This design was run with a modified .lib file in place of the original IHP SG13G2 PDK's. Gate delays, capacitances and power were changed (see the excerpt below), so these are not the results of the original IHP SG13G2. The PDK's .lef, .gds and wire RC files are unchanged.

<file path="src/rtl/dingshi_pkg.sv">
// dingshi_pkg: shared state encoding, default timing constants and counter-width helper
package dingshi_pkg;
  typedef enum logic [2:0] {IDLE, ARM, RUN, GAP, ALARM} state_t;
  localparam int DEF_REPEAT    = 3;
  localparam int DEF_GAP_CYC   = 4;
  localparam int DEF_ALARM_CYC = 16;
  localparam int DEF_BLINK_DIV = 2;
  localparam int DEF_WDOG_CYC  = 64;
  localparam logic [3:0] RUN_CNT_MAX = 4'd15;
  function automatic int cw(input int n);
    return n > 2 ? $clog2(n) : 1;
  endfunction
endpackage

</file>
<file path="src/rtl/dingshi_blink.sv">
// dingshi_blink: alarm blinker, starts high and toggles every BLINK_DIV enabled cycles
// clk/rst: clock, async active-low reset
// en: alarm phase active next cycle; first: phase is being entered
// alarm: registered blink output, low whenever en is low
module dingshi_blink import dingshi_pkg::*; #(
  parameter int BLINK_DIV = DEF_BLINK_DIV
) (
  input  logic clk,
  input  logic rst,
  input  logic en,
  input  logic first,
  output logic alarm
);
  localparam int DW = cw(BLINK_DIV);
  logic [DW-1:0] div;
  always_ff @(posedge clk or negedge rst)
    if (!rst) begin
      div   <= '0;
      alarm <= 1'b0;
    end else if (!en || first) begin
      div   <= '0;
      alarm <= en;
    end else if (div == DW'(BLINK_DIV - 1)) begin
      div   <= '0;
      alarm <= ~alarm;
    end else begin
      div <= div + 1'b1;
    end
endmodule

</file>
<file path="src/rtl/dingshi_ctrl.sv">
// dingshi_ctrl: countdown-timer initiator running REPEAT timed runs, then a blinking alarm, with watchdog
// clk/rst: clock, async active-low reset
// start: request (IDLE only); cancel: abort to IDLE; done_in: sticky timer done flag
// open: timer enable; tmr_rst_n: timer reload (low in ARM); busy: not IDLE
// alarm: blink during ALARM; err: sticky watchdog error; run_cnt: completed runs
module dingshi_ctrl import dingshi_pkg::*; #(
  parameter int REPEAT    = DEF_REPEAT,
  parameter int GAP_CYC   = DEF_GAP_CYC,
  parameter int ALARM_CYC = DEF_ALARM_CYC,
  parameter int BLINK_DIV = DEF_BLINK_DIV,
  parameter int WDOG_CYC  = DEF_WDOG_CYC
) (
  input  logic       clk,
  input  logic       rst,
  input  logic       start,
  input  logic       cancel,
  input  logic       done_in,
  output logic       open,
  output logic       tmr_rst_n,
  output logic       busy,
  output logic       alarm,
  output logic       err,
  output logic [3:0] run_cnt
);
  localparam int WW = cw(WDOG_CYC);
  localparam int GW = cw(GAP_CYC);
  localparam int AW = cw(ALARM_CYC);
  state_t state, nxt;
  logic [WW-1:0] wd;
  logic [GW-1:0] gap_cnt;
  logic [AW-1:0] alm_cnt;
  logic done_ok, wd_exp, gap_end, alm_end, last_run, accept, incr, wd_err;
  // done in the first RUN cycle may be stale from before the reload
  always_comb begin
    done_ok  = done_in && wd != '0;
    wd_exp   = wd == WW'(WDOG_CYC - 1);
    gap_end  = gap_cnt == GW'(GAP_CYC - 1);
    alm_end  = alm_cnt == AW'(ALARM_CYC - 1);
    last_run = {1'b0, run_cnt} + 5'd1 == 5'(REPEAT);
  end
  always_comb begin
    nxt = IDLE;
    case (state)
      IDLE:    nxt = start && !cancel ? ARM : IDLE;
      ARM:     nxt = cancel ? IDLE : RUN;
      RUN:     nxt = cancel ? IDLE : done_ok ? (last_run ? ALARM : GAP) : wd_exp ? IDLE : RUN;
      GAP:     nxt = cancel ? IDLE : gap_end ? ARM : GAP;
      ALARM:   nxt = cancel || alm_end ? IDLE : ALARM;
      default: nxt = IDLE;
    endcase
  end
  always_comb begin
    accept = state == IDLE && nxt == ARM;
    incr   = state == RUN && !cancel && done_ok;
    wd_err = state == RUN && !cancel && !done_ok && wd_exp;
  end
  always_ff @(posedge clk or negedge rst)
    if (!rst) begin
      state     <= IDLE;
      wd        <= '0;
      gap_cnt   <= '0;
      alm_cnt   <= '0;
      open      <= 1'b0;
      tmr_rst_n <= 1'b1;
      busy      <= 1'b0;
      err       <= 1'b0;
      run_cnt   <= '0;
    end else begin
      state     <= nxt;
      wd        <= state == RUN && nxt == RUN ? wd + 1'b1 : '0;
      gap_cnt   <= state == GAP && nxt == GAP ? gap_cnt + 1'b1 : '0;
      alm_cnt   <= state == ALARM && nxt == ALARM ? alm_cnt + 1'b1 : '0;
      open      <= nxt == RUN;
      tmr_rst_n <= nxt != ARM;
      busy      <= nxt != IDLE;
      err       <= accept ? 1'b0 : err | wd_err;
      run_cnt   <= accept ? '0 : incr && run_cnt != RUN_CNT_MAX ? run_cnt + 1'b1 : run_cnt;
    end
  dingshi_blink #(.BLINK_DIV(BLINK_DIV)) u_blink (
    .clk  (clk),
    .rst  (rst),
    .en   (nxt == ALARM),
    .first(state != ALARM),
    .alarm(alarm)
  );
endmodule

</file>
<file path="config.mk">
export PLATFORM = ihp-sg13g2
export DESIGN_NAME = dingshi_ctrl
export DESIGN_NICKNAME = d
export VERILOG_FILES = /design/src/rtl/dingshi_pkg.sv /design/src/rtl/dingshi_blink.sv /design/src/rtl/dingshi_ctrl.sv
export SDC_FILE = /design/constraint.sdc
export NUM_CORES = 1
export LEC_CHECK = 0
export BUFFER_PORTS_ARGS = -buffer_cell sg13g2_buf_2
export CORE_MARGIN = 20
export CORE_UTILIZATION = 25
export CTS_BUF_LIST = sg13g2_buf_16
export CTS_CLUSTER_DIAMETER = 200
export CTS_CLUSTER_SIZE = 7
export DETAILED_ROUTE_END_ITERATION = 12
export LIB_FILES = /design/modified/sg13g2_stdcell_typ_1p20V_25C.lib
export PLACE_DENSITY = 0.39
export SKIP_CTS_REPAIR_TIMING = 1
export SLEW_MARGIN = 25
export SYNTH_ARGS = -nofsm -noshare
export SYNTH_HDL_FRONTEND = slang
export SYNTH_SLANG_ARGS = --single-unit
</file>
<file path="constraint.sdc">
create_clock -name clk -period 4.4 [get_ports clk]
set_input_delay 1.32 -clock clk [delete_from_list [all_inputs] [get_ports clk]]
set_output_delay 1.32 -clock clk [all_outputs]
set_load 0.02 [all_outputs]
</file>
<file path="ihp-sg13g2_excerpts/config.mk">
# Excerpt of ihp-sg13g2/config.mk
# A value set with ?= is a default, which the design's own settings replace.
export DONT_USE_CELLS += \
sg13g2_lgcp_1 \
sg13g2_sighold \
sg13g2_slgcp_1 \
sg13g2_dfrbp_2
export IO_PLACER_V ?= Metal2
export IO_PLACER_H ?= Metal3
export CORE_MARGIN ?= 17.5
export PLACE_DENSITY ?= 0.65
export MIN_ROUTING_LAYER    ?= Metal2
export MAX_ROUTING_LAYER    ?= Metal5
</file>
<file path="ihp-sg13g2_excerpts/tech.lef">
# Excerpt of ihp-sg13g2/lef/sg13g2_tech.lef
LAYER Metal1
  TYPE ROUTING ;
  DIRECTION HORIZONTAL ;
  PITCH 0.42 ;
  WIDTH 0.16 ;
END Metal1
LAYER Metal2
  TYPE ROUTING ;
  DIRECTION VERTICAL ;
  PITCH 0.48 ;
  WIDTH 0.20 ;
END Metal2
LAYER Metal3
  TYPE ROUTING ;
  DIRECTION HORIZONTAL ;
  PITCH 0.42 ;
  WIDTH 0.20 ;
END Metal3
LAYER Metal4
  TYPE ROUTING ;
  DIRECTION VERTICAL ;
  PITCH 0.48 ;
  WIDTH 0.20 ;
END Metal4
LAYER Metal5
  TYPE ROUTING ;
  DIRECTION HORIZONTAL ;
  PITCH 0.42 ;
  WIDTH 0.20 ;
END Metal5
# Excerpt of ihp-sg13g2/lef/sg13g2_stdcell.lef
SITE CoreSite
  CLASS CORE ;
  SIZE 0.48 BY 3.78 ;
END CoreSite
</file>
<file path="ihp-sg13g2_excerpts/setRC.tcl">
# Excerpt of ihp-sg13g2/setRC.tcl
# kohm/um and pF/um, for estimates until the routed wires are extracted.
set_layer_rc -layer Metal2 -resistance 2.53519E-03 -capacitance 1.69121E-04
set_layer_rc -layer Metal3 -resistance 1.54329E-03 -capacitance 1.82832E-04
set_layer_rc -layer Metal4 -resistance 6.31424E-04 -capacitance 1.66454E-04
set_layer_rc -layer Metal5 -resistance 6.84051E-04 -capacitance 8.57431E-05
set_wire_rc -signal -resistance 2.07259E-03 -capacitance 1.73072E-04
set_wire_rc -clock -resistance 2.48603E-03 -capacitance 1.44812E-04
</file>
<file path="ihp-sg13g2_excerpts/modified/cells.lib">
/* modified .lib: these are not the original PDK's values */
/* An excerpt, not the whole library; the values are the modified ones that the flow read. Cells:
   for some kinds of gate, the type with the most total area after synthesis of the first run. Some
   cells of the worst setup path after synthesis of the first run are included. Delay tables are
   given for some arcs of that path, cut to the rows and columns near its slews and loads. Of an
   arc's conditions, only those that set its delay on the path are kept. Further tables are
   examples, with their first few index points only. Everything else is left out. */
/* /design/modified/sg13g2_stdcell_typ_1p20V_25C.lib (modified) */
library (sg13g2_stdcell_typ_1p20V_25C) {
  delay_model : table_lookup;
  capacitive_load_unit (1,pf);
  leakage_power_unit : "1pW";
  time_unit : "1ns";
  voltage_unit : "1V";
  nom_voltage : 1.2;
  power_lut_template (POWER_7x7ds1) {
    variable_1 : input_transition_time;
    variable_2 : total_output_net_capacitance;
  }
  lu_table_template (TIMING_DELAY_7x7ds1) {
    variable_1 : input_net_transition;
    variable_2 : total_output_net_capacitance;
  }
  power_lut_template (passive_POWER_7x1ds1) {
    variable_1 : input_transition_time;
  }
  cell (sg13g2_a21oi_1) {
    area : 9.072;
    cell_leakage_power : 121.346;
    pin (Y) {
      direction : "output";
      function : "!((A1*A2)+B1)";
      timing () {
        related_pin : "A1";
        timing_sense : negative_unate;
        timing_type : combinational;
        cell_rise (TIMING_DELAY_7x7ds1) {
          index_1 ("0.0186, 0.0966, 0.174");
          index_2 ("0.001, 0.0234, 0.039");
          values ( \
            "0.0684889, 0.260906, 0.392355", \
            "0.106066, 0.308297, 0.440364", \
            "0.126635, 0.34814, 0.481888" \
          );
        }
      }
    }
    pin (A1) {
      direction : "input";
      capacitance : 0.00232072;
      rise_capacitance : 0.00229916;
      fall_capacitance : 0.00234228;
    }
    pin (A2) {
      direction : "input";
      capacitance : 0.00234811;
      rise_capacitance : 0.00238378;
      fall_capacitance : 0.00231243;
    }
    pin (B1) {
      direction : "input";
      capacitance : 0.00221628;
      rise_capacitance : 0.00227058;
      fall_capacitance : 0.002162;
    }
  }
  cell (sg13g2_and3_1) {
    area : 12.7008;
    cell_leakage_power : 211.193;
    pin (X) {
      direction : "output";
      function : "(A*B*C)";
      timing () {
        related_pin : "A";
        timing_sense : positive_unate;
        timing_type : combinational;
        cell_rise (TIMING_DELAY_7x7ds1) {
          index_1 ("0.0186, 0.0966");
          index_2 ("0.001, 0.0234");
          values ( \
            "0.161821, 0.297914", \
            "0.21906, 0.356072" \
          );
        }
      }
    }
    pin (A) {
      direction : "input";
      capacitance : 0.00258643;
      rise_capacitance : 0.00257917;
      fall_capacitance : 0.00259369;
    }
    pin (B) {
      direction : "input";
      capacitance : 0.0025647;
      rise_capacitance : 0.00260766;
      fall_capacitance : 0.00252174;
    }
    pin (C) {
      direction : "input";
      capacitance : 0.00257293;
      rise_capacitance : 0.00262814;
      fall_capacitance : 0.00251772;
    }
  }
  cell (sg13g2_buf_1) {
    area : 7.2576;
    cell_leakage_power : 100.388;
    pin (X) {
      direction : "output";
      function : "A";
      timing () {
        related_pin : "A";
        timing_sense : positive_unate;
        timing_type : combinational;
        cell_rise (TIMING_DELAY_7x7ds1) {
          index_1 ("0.0186, 0.0966");
          index_2 ("0.001, 0.0234");
          values ( \
            "0.0661022, 0.153369", \
            "0.110356, 0.198473" \
          );
        }
      }
    }
    pin (A) {
      direction : "input";
      capacitance : 0.00203705;
      rise_capacitance : 0.00206346;
      fall_capacitance : 0.00201065;
    }
  }
  cell (sg13g2_dfrbpq_1) {
    area : 48.9888;
    cell_leakage_power : 719.828;
    pin (Q) {
      direction : "output";
      function : "IQ";
      timing () {
        related_pin : "CLK";
        timing_sense : non_unate;
        timing_type : rising_edge;
        cell_rise (TIMING_DELAY_7x7ds1) {
          index_1 ("0.0186, 0.0966, 0.174");
          index_2 ("0.001, 0.0234");
          values ( \
            "0.178196, 0.252574", \
            "0.221027, 0.29606", \
            "0.250289, 0.325185" \
          );
        }
      }
    }
    pin (CLK) {
      direction : "input";
      capacitance : 0.00249271;
      rise_capacitance : 0.00267242;
      fall_capacitance : 0.00228306;
      internal_power () {
        rise_power (passive_POWER_7x1ds1) {
          index_1 ("0.0186, 0.0966");
          values ( \
            "0.00596527, 0.00575667" \
          );
        }
      }
    }
    pin (D) {
      direction : "input";
      capacitance : 0.00127766;
      rise_capacitance : 0.00126858;
      fall_capacitance : 0.00128675;
    }
    pin (RESET_B) {
      direction : "input";
      capacitance : 0.00457799;
      rise_capacitance : 0.00458693;
      fall_capacitance : 0.00457054;
    }
    ff (IQ,IQN) {
      clear : "RESET_B'";
      clocked_on : "CLK";
      next_state : "D";
    }
  }
  cell (sg13g2_inv_1) {
    area : 5.4432;
    cell_leakage_power : 44.1022;
    pin (Y) {
      direction : "output";
      function : "!(A)";
      timing () {
        related_pin : "A";
        timing_sense : negative_unate;
        timing_type : combinational;
        cell_rise (TIMING_DELAY_7x7ds1) {
          index_1 ("0.0186, 0.0966");
          index_2 ("0.001, 0.0234");
          values ( \
            "0.0331092, 0.136684", \
            "0.0641318, 0.20508" \
          );
        }
      }
    }
    pin (A) {
      direction : "input";
      capacitance : 0.00275275;
      rise_capacitance : 0.00280243;
      fall_capacitance : 0.00270308;
    }
  }
  cell (sg13g2_mux2_1) {
    area : 18.144;
    cell_leakage_power : 179.827;
    pin (X) {
      direction : "output";
      function : "(!S*A0)+(S*A1)";
      timing () {
        related_pin : "S";
        timing_sense : negative_unate;
        timing_type : combinational;
        when : "(A0 * !A1)";
        cell_rise (TIMING_DELAY_7x7ds1) {
          index_1 ("0.0966, 0.174");
          index_2 ("0.001, 0.0234");
          values ( \
            "0.244135, 0.357863", \
            "0.2781, 0.391785" \
          );
        }
      }
    }
    pin (A0) {
      direction : "input";
      capacitance : 0.00278055;
      rise_capacitance : 0.00282301;
      fall_capacitance : 0.00273808;
    }
    pin (A1) {
      direction : "input";
      capacitance : 0.00288461;
      rise_capacitance : 0.0029269;
      fall_capacitance : 0.00284232;
    }
    pin (S) {
      direction : "input";
      capacitance : 0.00505031;
      rise_capacitance : 0.00509659;
      fall_capacitance : 0.00500403;
    }
  }
  cell (sg13g2_nand3_1) {
    area : 9.072;
    cell_leakage_power : 94.1596;
    pin (Y) {
      direction : "output";
      function : "!(A*B*C)";
      timing () {
        related_pin : "C";
        timing_sense : negative_unate;
        timing_type : combinational;
        cell_fall (TIMING_DELAY_7x7ds1) {
          index_1 ("0.174, 0.3294");
          index_2 ("0.001, 0.0234");
          values ( \
            "0.168812, 0.422809", \
            "0.208291, 0.499275" \
          );
        }
      }
      internal_power () {
        related_pin : "C";
        rise_power (POWER_7x7ds1) {
          index_1 ("0.0186, 0.0966, 0.174");
          index_2 ("0.001, 0.0234, 0.039");
          values ( \
            "0.00211882, 0.00212955, 0.00209386", \
            "0.00192754, 0.00203343, 0.00202821", \
            "0.0019815, 0.00198262, 0.00201125" \
          );
        }
      }
    }
    pin (A) {
      direction : "input";
      capacitance : 0.0025342;
      rise_capacitance : 0.00256585;
      fall_capacitance : 0.00250254;
    }
    pin (B) {
      direction : "input";
      capacitance : 0.00264835;
      rise_capacitance : 0.00274112;
      fall_capacitance : 0.00255558;
    }
    pin (C) {
      direction : "input";
      capacitance : 0.00262167;
      rise_capacitance : 0.00272822;
      fall_capacitance : 0.00251512;
    }
  }
  cell (sg13g2_nor2_1) {
    area : 7.2576;
    cell_leakage_power : 111.947;
    pin (Y) {
      direction : "output";
      function : "!(A+B)";
      internal_power () {
        related_pin : "B";
        rise_power (POWER_7x7ds1) {
          index_1 ("0.0186, 0.0966");
          index_2 ("0.001, 0.0234");
          values ( \
            "0.00141704, 0.00168208", \
            "0.00136412, 0.0015214" \
          );
        }
      }
    }
    pin (A) {
      direction : "input";
      capacitance : 0.00328393;
      rise_capacitance : 0.00325315;
      fall_capacitance : 0.00331471;
    }
    pin (B) {
      direction : "input";
      capacitance : 0.00315258;
      rise_capacitance : 0.00323219;
      fall_capacitance : 0.00307297;
    }
  }
  cell (sg13g2_nor4_2) {
    area : 21.7728;
    pin (Y) {
      direction : "output";
      function : "!(A+B+C+D)";
      timing () {
        related_pin : "C";
        timing_sense : negative_unate;
        timing_type : combinational;
        cell_rise (TIMING_DELAY_7x7ds1) {
          index_1 ("0.0966, 0.174, 0.3294");
          index_2 ("0.001, 0.0468");
          values ( \
            "0.169293, 0.577165", \
            "0.192688, 0.612868", \
            "0.226243, 0.685213" \
          );
        }
      }
    }
    pin (A) {
      direction : "input";
      capacitance : 0.00621959;
      rise_capacitance : 0.00614774;
      fall_capacitance : 0.00629143;
    }
    pin (B) {
      direction : "input";
      capacitance : 0.00617453;
      rise_capacitance : 0.00615579;
      fall_capacitance : 0.00619326;
    }
    pin (C) {
      direction : "input";
      capacitance : 0.00612582;
      rise_capacitance : 0.00615616;
      fall_capacitance : 0.00609549;
    }
    pin (D) {
      direction : "input";
      capacitance : 0.00597669;
      rise_capacitance : 0.00617617;
      fall_capacitance : 0.0057772;
    }
  }
  cell (sg13g2_o21ai_1) {
    area : 9.072;
    cell_leakage_power : 153.234;
    pin (Y) {
      direction : "output";
      function : "!((A1+A2)*B1)";
      timing () {
        related_pin : "A1";
        timing_sense : negative_unate;
        timing_type : combinational;
        cell_rise (TIMING_DELAY_7x7ds1) {
          index_1 ("0.0186, 0.0966, 0.174");
          index_2 ("0.001, 0.0234");
          values ( \
            "0.0715204, 0.239281", \
            "0.102023, 0.273954", \
            "0.121856, 0.303629" \
          );
        }
      }
    }
    pin (A1) {
      direction : "input";
      capacitance : 0.0023938;
      rise_capacitance : 0.00245957;
      fall_capacitance : 0.00232803;
    }
    pin (A2) {
      direction : "input";
      capacitance : 0.00237183;
      rise_capacitance : 0.00250455;
      fall_capacitance : 0.0022391;
    }
    pin (B1) {
      direction : "input";
      capacitance : 0.00227884;
      rise_capacitance : 0.00234273;
      fall_capacitance : 0.00221494;
    }
  }
  cell (sg13g2_or2_1) {
    area : 9.072;
    cell_leakage_power : 81.5754;
    pin (X) {
      direction : "output";
      function : "(A+B)";
      timing () {
        related_pin : "B";
        timing_sense : positive_unate;
        timing_type : combinational;
        cell_fall (TIMING_DELAY_7x7ds1) {
          index_1 ("0.0186, 0.0966, 0.174");
          index_2 ("0.001, 0.0234");
          values ( \
            "0.147088, 0.257859", \
            "0.201741, 0.313992", \
            "0.240503, 0.355345" \
          );
        }
      }
    }
    pin (A) {
      direction : "input";
      capacitance : 0.00204906;
      rise_capacitance : 0.00204122;
      fall_capacitance : 0.0020569;
    }
    pin (B) {
      direction : "input";
      capacitance : 0.00190661;
      rise_capacitance : 0.00194964;
      fall_capacitance : 0.00186357;
    }
  }
  cell (sg13g2_xor2_1) {
    area : 14.5152;
    cell_leakage_power : 179.272;
    pin (X) {
      direction : "output";
      function : "(A^B)";
      timing () {
        related_pin : "A";
        timing_sense : non_unate;
        timing_type : combinational;
        cell_rise (TIMING_DELAY_7x7ds1) {
          index_1 ("0.0186, 0.0966, 0.174");
          index_2 ("0.001, 0.0234");
          values ( \
            "0.0710587, 0.230707", \
            "0.105681, 0.270758", \
            "0.126868, 0.304472" \
          );
        }
      }
    }
    pin (A) {
      direction : "input";
      capacitance : 0.00545801;
      rise_capacitance : 0.00552297;
      fall_capacitance : 0.00539304;
    }
    pin (B) {
      direction : "input";
      capacitance : 0.00487883;
      rise_capacitance : 0.00495593;
      fall_capacitance : 0.00480173;
    }
  }
}
</file>
Results with the modified .lib:
Cells and area after synthesis of the first run, for the excerpt's cell types
- instances and area (library cell ; count ; area (um^2)):
    dfrbpq_1 ; 25 ; 1224.7
    nor2_1 ; 17 ; 123.4
    nand3_1 ; 8 ; 72.6
    xor2_1 ; 5 ; 72.6
    a21oi_1 ; 6 ; 54.4
    inv_1 ; 9 ; 49.0
    nor4_2 ; 2 ; 43.5
    and3_1 ; 3 ; 38.1
    mux2_1 ; 1 ; 18.1
    or2_1 ; 2 ; 18.1
    o21ai_1 ; 1 ; 9.1
    buf_1 ; 1 ; 7.3
    other types (16) ; 41 ; 448.1
    all cells ; 121 ; 2179.1

Slew, load and delay along the worst setup path after synthesis of the first run
Ideal clock, no wire load.
- path kind: input to register
- arrival at the input port: 1.3200 ns
- arc by arc (library cell ; timing arc ; edge in and out ; slew at the input (ns) ; fanout ; load (pF) ; cell delay (ns) ; output arrival (ns)):
    or2_1 ; B to X ; fall to fall ; 0.0000 ; 5 ; 0.0153 ; 0.2047 ; 1.5247
    nor4_2 ; C to Y ; fall to rise ; 0.1088 ; 5 ; 0.0130 ; 0.2808 ; 1.8055
    nand3_1 ; C to Y ; rise to fall ; 0.2585 ; 1 ; 0.0050 ; 0.2393 ; 2.0448
    mux2_1 ; S to X ; fall to rise ; 0.1528 ; 1 ; 0.0013 ; 0.2701 ; 2.3150
- data arrival time: 2.3150 ns
- required time: 4.2591 ns
- setup slack: 1.9441 ns

Results with the modified .lib:
==> results of run 1 <==
==> cell type report <==
type	count	area [sq um]	area share, %
sequential	25	1220	47.9
clock inverter	3	16.3	0.639
multi-input combinational	86	898	35.2
inverter	9	49.0	1.92
timing repair buffer	16	140	5.47
clock buffer	5	227	8.88
==> power by group through the flow <==
stage                     clock network (mW)  registers [mW]  logic [mW]
after global placement                     0           0.174      0.0184
after floorplan                            0           0.174     0.00861
after detailed placement                   0           0.173      0.0183
after global routing                   0.167           0.172      0.0204
after CTS                              0.161           0.172      0.0182
final                                  0.155           0.172      0.0175
==> worst max-delay path, stage by stage <==
cell,delay (ps)
buf_2,90
or2_1,250
nor3_1,410
nand3b_1,360
a22oi_1,170
==> cell usage after synthesis (3+ instances only) <==
cell      count
a21o_1        4
xnor2_1       4
xor2_1        5
nor3_1        4
inv_1         9
a21oi_1       6
nand3_1       8
and3_1        3
nand4_1       3
nand3b_1      3
nand2_1       9
nor2_1       17
dfrbpq_1     25
==> metrics by stage <==
step | cell area (sq um) | util (%) | power [mW] | hold slack [ps]
detailed placement | 2310 | 28.6 | 0.192 | 315
global route | 2550 | 31.6 | 0.359 | 351
global placement | 2310 | 28.6 | 0.192 | 302
finish | 2550 | 31.6 | 0.345 | 324
floorplan | 2180 | - | 0.183 | 290
CTS | 2550 | 31.6 | 0.351 | 325
==> per-layer routing <==
metal	wire [um]	GRT usage [%]	vias to the layer above
Metal1	-	-	485
Metal2	1620	6.53	425
Metal3	1870	5.67	13
Metal4	45	0	0
Metal5	0	0	-
==> registers in the layout, summed over array words and instances (netlist names) <==
register and flops:
gap_cnt 2, alm_cnt 4, u_blink.div 1, tmr_rst_n 1, busy 1, u_blink.alarm 1, wd 6, state 3
open 1, err 1, run_cnt 4
==> cell families (layout without fill, tap and decap cells) <==
family	after synthesis	after routing	share of synthesized area (%)
compound gates	14	14	7.08
xor+xnor	9	9	6.00
buf+inv	10	33	2.58
flops	25	25	56.2
mux	1	1	0.833
simple gates	62	62	27.3
==> worst max path at each step <==
stage	to	slack (ps)	cells after the start
after global placement	u_blink.alarm$_DFFE_PN0P_	1610	5
after global routing	u_blink.alarm$_DFFE_PN0P_	1640	5
final	u_blink.alarm$_DFFE_PN0P_	1810	5
after floorplan	run_cnt[2]$_DFFE_PN0P_	1940	4
after CTS	u_blink.alarm$_DFFE_PN0P_	1790	5
after detailed placement	u_blink.alarm$_DFFE_PN0P_	1590	5
==> flow_summary_export.csv, run 1 <==
group,metric,value,unit
floorplan,chip_width,133,um
floorplan,fp.coreArea,8100,sq um
clock_tree,cts.reportedPaths.clkPinSlew,30,ps
cells_and_area,post_route_non_filler_standard_cell_count,144,
setup_path,worst_ep_required_time,4410,ps
sta,final_max_slew_viol_count,0,
cells_and_area,final_layout_size_suffix_gt1_share,16.0,%
cells_and_area,filler_cell_count,550,
placement,dpl.cell_count,136,
detailed_routing,drc_violation_total_after_the_first_tritonroute_iteration,55,
sta,final.period_utilization,58.8,%
cells_and_area,design.final.nets,148,
setup_path,critPathLaunch,"cancel",
sta,hold_violations,0,
clock_tree,clock_tree_root_driver_cell,"buf_16",
global_routing,grt_max_degree,9,
detailed_routing,drt.antenna.violating_nets,0,
global_routing,grt_pass1_vias,1023,
cells_and_area,commonest_non_fill_non_tap_cell_in_the_layout,"dfrbpq_1",
synth,synth.distinct_cells,28,
sta,maxClockFrequency,386,MHz
clock_tree,htreeDepth,2,
setup_path,worstSetupPathType,"primary input to register",
synth,nets_in_the_synthesized_netlist,126,
power_and_ir_drop,combinationalPowerShare,5.1,%
worst_hold_path,hold_path_class,"register to register",
setup_path,reg2reg_setup_slack,2660,ps
synth,synth_flop_cell,"dfrbpq_1",
synth,syn_avg_cell_area,18.0,sq um
floorplan,n_tap_cell,0,
power_and_ir_drop,power.share.sequential,49.8,%
synth,synth_largest_area_cell,"dfrbpq_1",
placement,hpwl,2740,um
cells_and_area,number_of_diodes_added_for_antenna_fixing,0,
detailed_routing,via_per_instance_ratio,6.41,
global_routing,grt_pass1_wl,5860,um
synth,yosys_register_bits,25,
synth,post_synth_instance_area,2180,sq um
power_and_ir_drop,vdd_ir_drop_max,498,uV
placement,pre_cts_ws,1590,ps
floorplan,core.rowCount,23,
power_and_ir_drop,power.leakage,286,nW
synth,gate_count_after_technology_mapping,121,
power_and_ir_drop,power-per-cell-area,135,nW/um^2
global_routing,antenna_violations_before_repair,0,
floorplan,ios,14,
floorplan,floorplan.die.height,133,um
power_and_ir_drop,clkPwrFrac,45.1,%
global_routing,overflow,0,
detailed_routing,post_drt_wl_per_cell,24.5,um
setup_path,crit_path_start_kind,"primary input",
sta,layout_setup_ws,1810,ps
floorplan,die-area,17800,sq um
placement,port_buffers,13,
worst_hold_path,min_delay_path_depth,1,
synth,synth_seq_area_share,56.2,%
worst_hold_path,min_delay_worst_endpoint,"u_blink.div$_DFF_PN0_",
synth,synth_top_cell_area_share,56.2,%
worst_hold_path,holdCritStartpoint,"u_blink.div$_DFF_PN0_",
sta,timing.slew.headroom,82.7,%
power_and_ir_drop,power.share.switching,23.0,%
clock_tree,cts-buffers-inserted,5,
synth,yosys_warns,1,
outcome,status,"complete, no violations",
global_routing,track_usage,3.03,%
clock_tree,numClockSinks,25,
power_and_ir_drop,power.net_switching,0.0794,mW
setup_path,worstSetupEndpointType,"register",
cells_and_area,syn2layout_area_growth,17.2,%
power_and_ir_drop,power.internal,0.265,mW
sta,setup_total_neg_slack,0,ps
detailed_routing,drt-pass1-iter-count,4,
sta,finalWorstPathRequiredPeriod,2590,ps
sta,finalSetupViolations,0,
clock_tree,clock_latency_on_the_worst_skew_pair,180,ps
floorplan,initial_utilization,26.9,%
setup_path,worst-endpoint-arrival,2600,ps
setup_path,worst_r2r_endpoint,"busy$_DFF_PN0_",
cells_and_area,mostFrequentLayoutCells,"dfrbpq_1, nor2_1, buf_2, inv_1, nand2_1",
clock_tree,deepest_clock_path_buffer_count,2,
setup_path,cp_max_fo,5,
placement,routabilityCongestion,0.491,
detailed_routing,drt_wl_total,3530,um
detailed_routing,drc,0,
synth,yosys-top-cells-area,"dfrbpq_1, nor2_1, nand3_1, xor2_1, nand2_1",
sta,rsz0062_at_grt,"false",
detailed_routing,detailroute.via_count,923,
setup_path,worstReg2RegStart,"wd[0]$_DFF_PN0_",
job,timing.max_cap.violations,0,
setup_path,ff2ff_path_depth,4,
sta,fin_worst_skew,1.73,ps
sta,max_fanout_violation_count,0,
clock_tree,cts_tree,"done",
sta,tightestPinTransition,434,ps
(Power assumes the default switching activity.)
==> run 2: changes to the inputs <==
--- a/config.mk
+++ b/config.mk
@@ -13,7 +13,7 @@
 export CTS_CLUSTER_SIZE = 7
 export DETAILED_ROUTE_END_ITERATION = 12
 export LIB_FILES = /design/modified/sg13g2_stdcell_typ_1p20V_25C.lib
-export PLACE_DENSITY = 0.39
+export PLACE_DENSITY = 0.4
 export SKIP_CTS_REPAIR_TIMING = 1
 export SLEW_MARGIN = 25
 export SYNTH_ARGS = -nofsm -noshare
==> constraint.sdc (replaced) <==
create_clock -name clk -period 2.1 [get_ports clk]
set_input_delay 0.63 -clock clk [delete_from_list [all_inputs] [get_ports clk]]
set_output_delay 0.63 -clock clk [all_outputs]
set_load 0.02 [all_outputs]
Results with the modified .lib:
==> flow_summary_export.csv, run 2 (synthesized netlist as in run 1, its figures left out) <==
group,metric,value,unit
placement,placement.cell_area,2340,sq um
placement,routabilityCongestion,0.471,
cells_and_area,filler_cell_count,542,
sta,timing.slew.headroom,85.3,%
clock_tree,clock_latency_on_the_worst_skew_pair,180,ps
global_routing,track_usage,2.97,%
cells_and_area,flip_flop_count_of_the_largest_register_after_layout,6,
detailed_routing,drc,0,
cells_and_area,max_flop_register,"wd",
cells_and_area,layout.cell_area.non_filler,2580,sq um
placement,port_buffers,13,
clock_tree,cts_tree,"done",
floorplan,fp.coreArea,8100,sq um
global_routing,grt_max_degree,9,
clock_tree,htreeDepth,2,
sta,hold_ws,329,ps
cells_and_area,multi_input_comb_area,898,sq um
setup_path,worstSetupPathType,"primary input to register",
setup_path,timing.critical_path.cells,"buf_2 -> or2_1 -> nor4_2 -> nand3_1 -> mux2_1",
detailed_routing,via_per_instance_ratio,5.85,
clock_tree,numClockSinks,25,
global_routing,grt_util_metal4,0,%
job,timing.max_cap.violations,0,
global_routing,antenna_violations_before_repair,0,
detailed_routing,drc_violation_total_after_the_first_tritonroute_iteration,17,
placement,hpwl,2800,um
cells_and_area,final_layout_size_suffix_gt1_share,15.5,%
setup_path,worst-endpoint-arrival,1880,ps
sta,max_fanout_violation_count,0,
global_routing,gr_metal2_demand_resource,7.28,%
sta,fin_worst_skew,2.00,ps
sta,layout_setup_ws,266,ps
sta,maxClockFrequency,545,MHz
setup_path,max_stage_delay_on_crit_path,350,ps
power_and_ir_drop,totalPowerFinal,0.720,mW
floorplan,floorplan.die.height,133,um
setup_path,slowest_stage,"nor4_2",
clock_tree,cts.reportedPaths.clkPinSlew,30,ps
global_routing,globalRoutemetal3Util,4.89,%
sta,setup_total_neg_slack,0,ps
setup_path,cp_max_fo,5,
cells_and_area,reg_top3,"wd x6, alm_cnt x4, run_cnt x4",
setup_path,critical-path-top-delay-family,"simple AND/OR/NAND/NOR gates",
sta,finalWorstPathRequiredPeriod,1830,ps
detailed_routing,detailroute.via_count,866,
floorplan,ios,14,
cells_and_area,mostFrequentLayoutCells,"dfrbpq_1, nor2_1, buf_2, inv_1, nand2_1",
global_routing,grt_pass1_wl,5750,um
power_and_ir_drop,power.leakage,286,nW
placement,pre_cts_ws,84.7,ps
cells_and_area,syn2layout_area_growth,18.6,%
cells_and_area,number_of_diodes_added_for_antenna_fixing,0,
setup_path,crit_path_start_kind,"primary input",
floorplan,die-area,17800,sq um
global_routing,grt_pass1_vias,953,
clock_tree,deepest_clock_path_buffer_count,2,
clock_tree,cts-buffers-inserted,5,
power_and_ir_drop,vdd_ir_drop_max,2520,uV
floorplan,initial_utilization,26.9,%
clock_tree,clock_tree_root_driver_cell,"buf_16",
detailed_routing,drt_wl_total,3490,um
sta,rsz0062_at_grt,"false",
worst_hold_path,hold_path_class,"register to register",
global_routing,overflow,0,
sta,finalSetupViolations,0,
outcome,status,"complete, no violations",
global_routing,busiest_layer_in_global_routing,"Metal2",
detailed_routing,drt-pass1-iter-count,4,
sta,final_max_slew_viol_count,0,
setup_path,worst_ep_required_time,2140,ps
setup_path,path_buf_inv,1,
power_and_ir_drop,power-per-cell-area,279,nW/um^2
floorplan,chip_width,133,um
sta,final.period_utilization,87.3,%
cells_and_area,design.final.nets,152,
setup_path,worstSetupEndpointType,"register",
detailed_routing,drt.antenna.violating_nets,0,
sta,hold_violations,0,
sta,tightestPinTransition,368,ps
cells_and_area,sequential_cell_area,1220,sq um
floorplan,core.rowCount,23,
detailed_routing,post_drt_wl_per_cell,23.6,um
floorplan,n_tap_cell,0,
cells_and_area,commonest_non_fill_non_tap_cell_in_the_layout,"dfrbpq_1",
==> run 2: cell types whose count changed in the layout (fill, tap and decap cells not counted), sizes merged <==
cell	previous run	this run
buf	21	25
==> run 2: final cells by class <==
cell class	count	share of cell area, %
clock buffer	5	8.78
clock inverter	3	0.632
inverter	9	1.90
multi-input combinational	86	34.8
sequential	25	47.4
timing repair buffer	20	6.53
==> run 2: final timing paths <==
path,from,to,slack [ps],cells after the start
max,cancel,run_cnt[2]$_DFFE_PN0P_,270,5
min,u_blink.div$_DFF_PN0_,u_blink.div$_DFF_PN0_,330,1
max reg2reg,wd[0]$_DFF_PN0_,busy$_DFF_PN0_,320,4
min reg2reg,u_blink.div$_DFF_PN0_,u_blink.div$_DFF_PN0_,330,1
max in group asynchronous,rst,alm_cnt[1]$_DFF_PN0_,970,2
min in group asynchronous,rst,wd[3]$_DFF_PN0_,740,1
==> run 2: per-layer routing <==
layer	routed length [um]	vias to the layer above
Metal2	1860	372
Metal3	1630	2
Metal1	-	492
Metal4	2	0
Metal5	0	-
==> run 2: metrics by stage <==
| stage | utilization (%) | cells |
|---|---|---|
| detailed placement | 28.9 | 140 |
| floorplan | - | 121 |
| CTS | 31.9 | 148 |
| finish | 31.9 | 148 |
| global route | 31.9 | 148 |
| global placement | 28.9 | 140 |
==> run 2: report_power, final <==
part / switching (mW) / internal, mW
combinational: 0.0269 / 0.0109
sequential: 0.00485 / 0.355
clock: 0.132 / 0.190
==> run 3: changes to the inputs <==
--- a/config.mk
+++ b/config.mk
@@ -7,13 +7,13 @@
 export LEC_CHECK = 0
 export BUFFER_PORTS_ARGS = -buffer_cell sg13g2_buf_2
 export CORE_MARGIN = 20
-export CORE_UTILIZATION = 25
+export CORE_UTILIZATION = 55
 export CTS_BUF_LIST = sg13g2_buf_16
 export CTS_CLUSTER_DIAMETER = 200
 export CTS_CLUSTER_SIZE = 7
 export DETAILED_ROUTE_END_ITERATION = 12
 export LIB_FILES = /design/modified/sg13g2_stdcell_typ_1p20V_25C.lib
-export PLACE_DENSITY = 0.4
+export PLACE_DENSITY = 0.76
 export SKIP_CTS_REPAIR_TIMING = 1
 export SLEW_MARGIN = 25
 export SYNTH_ARGS = -nofsm -noshare
==> constraint.sdc (replaced) <==
create_clock -name clk -period 1.75 [get_ports clk]
set_input_delay 0.525 -clock clk [delete_from_list [all_inputs] [get_ports clk]]
set_output_delay 0.525 -clock clk [all_outputs]
set_load 0.02 [all_outputs]
Results with the modified .lib:
==> flow_summary_export.csv, run 3 (synthesized netlist as in run 1, its figures left out) <==
group,metric,value,unit
setup_path,slowest_stage,"nor4_2",
floorplan,floorplan.die.height,103,um
sta,hold_violations,0,
detailed_routing,detailroute.via_count,942,
setup_path,cp_max_fo,5,
global_routing,track_usage,4.76,%
global_routing,overflow,0,
cells_and_area,design.final.nets,160,
sta,finalSetupViolations,0,
global_routing,grt_pass1_vias,962,
floorplan,n_tap_cell,0,
placement,placement.cell_area,2400,sq um
detailed_routing,drt.antenna.violating_nets,0,
cells_and_area,commonest_non_fill_non_tap_cell_in_the_layout,"dfrbpq_1",
sta,maxClockFrequency,609,MHz
worst_hold_path,holdCritStartpoint,"u_blink.div$_DFF_PN0_",
setup_path,crit_path_start_kind,"primary input",
cells_and_area,final_layout_size_suffix_gt1_share,16.0,%
global_routing,grt_max_degree,9,
cells_and_area,number_of_diodes_added_for_antenna_fixing,0,
cells_and_area,layout.cell_area.non_filler,2690,sq um
clock_tree,clock_latency_on_the_worst_skew_pair,180,ps
clock_tree,htreeDepth,2,
setup_path,worst_ep_required_time,1790,ps
floorplan,core.rowCount,15,
placement,port_buffers,13,
placement,routabilityCongestion,0.472,
job,timing.max_cap.violations,0,
cells_and_area,reg_top3,"wd x6, alm_cnt x4, run_cnt x4",
floorplan,die-area,10600,sq um
clock_tree,cts-buffers-inserted,5,
worst_hold_path,hold_path_class,"register to register",
power_and_ir_drop,power-per-cell-area,322,nW/um^2
global_routing,antenna_violations_before_repair,0,
floorplan,ios,14,
cells_and_area,post_route_non_filler_standard_cell_count,156,
placement,pre_cts_ws,-112,ps
cells_and_area,mostFrequentLayoutCells,"dfrbpq_1, nor2_1, buf_1, buf_2, inv_1",
detailed_routing,drc_violation_total_after_the_first_tritonroute_iteration,34,
sta,tightestPinTransition,336,ps
detailed_routing,via_per_instance_ratio,6.04,
sta,rsz0062_at_grt,"true",
cells_and_area,flip_flop_count_of_the_largest_register_after_layout,6,
setup_path,worstReg2RegStart,"wd[1]$_DFF_PN0_",
global_routing,globalRoutemetal3Util,7.12,%
floorplan,fp.coreArea,3540,sq um
global_routing,grt_pass1_wl,5620,um
clock_tree,deepest_clock_path_buffer_count,2,
cells_and_area,max_flop_register,"wd",
clock_tree,numClockSinks,25,
clock_tree,cts.reportedPaths.clkPinSlew,30,ps
sta,final_max_slew_viol_count,0,
sta,max_fanout_violation_count,0,
global_routing,busiest_layer_in_global_routing,"Metal2",
floorplan,chip_width,103,um
placement,dpl.cell_count,148,
detailed_routing,drc,0,
setup_path,worstSetupEndpointType,"register",
setup_path,critPathLaunch,"cancel",
power_and_ir_drop,totalPowerFinal,0.865,mW
sta,final.period_utilization,93.8,%
detailed_routing,drt-pass1-iter-count,4,
sta,timing.slew.headroom,86.6,%
power_and_ir_drop,vdd_ir_drop_max,2230,uV
detailed_routing,post_drt_wl_per_cell,21.7,um
clock_tree,cts_tree,"done",
global_routing,grt_util_metal4,0,%
setup_path,reg2reg_setup_slack,150,ps
placement,hpwl,2550,um
setup_path,timing.critical_path.cells,"buf_16 -> or2_1 -> nor4_2 -> nand3_1 -> mux2_1",
sta,finalWorstPathRequiredPeriod,1640,ps
sta,fin_worst_skew,1.50,ps
cells_and_area,syn2layout_area_growth,23.3,%
setup_path,worstSetupPathType,"primary input to register",
outcome,status,"complete, no violations",
global_routing,gr_metal2_demand_resource,12.6,%
detailed_routing,drt_wl_total,3390,um
setup_path,worst-endpoint-arrival,1680,ps
sta,layout_setup_ws,108,ps
floorplan,initial_utilization,61.6,%
clock_tree,clock_tree_root_driver_cell,"buf_16",
power_and_ir_drop,power.leakage,68.0,nW
setup_path,max_stage_delay_on_crit_path,310,ps
## run 3: changes by cell type in the layout (fill, tap and decap cells not counted), sizes merged
cell / delta
buf: +8
## run 3: worst max-delay path, delay by kind of cell
kind | cells | cell delay, ps
simple gates | 3 | 810
buf+inv | 1 | 80
mux | 1 | 280
## run 3: power by group
part	internal [mW]	switching, mW	total [mW]
Clock	0.227	0.155	0.382
Combinational	0.0164	0.0342	0.0506
Sequential	0.426	0.00592	0.432
Total	0.670	0.195	0.865
## run 3: routing by layer
| metal | vias to the layer above | routed length, um |
|---|---|---|
| Metal2 | 421 | 1920 |
| Metal1 | 507 | - |
| Metal4 | 0 | 58 |
| Metal5 | - | 0 |
| Metal3 | 14 | 1410 |
## run 3: per-stage QoR
| step | utilization (%) | TNS [ps] | hold slack [ps] |
|---|---|---|---|
| after floorplan | - | 0 | 290 |
| after global placement | 67.8 | -195 | 302 |
| after detailed placement | 67.8 | -428 | 331 |
| after CTS | 74.7 | 0 | 341 |
| after global routing | 75.9 | -4.50 | 360 |
| final | 75.9 | 0 | 338 |
## run 3: worst paths after layout
kind,end,cells after the start
worst min register to register,u_blink.div$_DFF_PN0_,1
worst max-delay path,run_cnt[2]$_DFFE_PN0P_,5
min in group asynchronous,run_cnt[3]$_DFFE_PN0P_,1
worst max register to register,busy$_DFF_PN0_,4
worst min-delay path,u_blink.div$_DFF_PN0_,1
max in group asynchronous,wd[2]$_DFF_PN0_,2
## run 3: final cells by class
class / count / area, sq um
clock buffer: 5 / 227
clock inverter: 3 / 16.3
fill: 149 / 851
inverter: 9 / 49.0
multi-input combinational: 86 / 905
sequential: 25 / 1220
timing repair buffer: 28 / 265
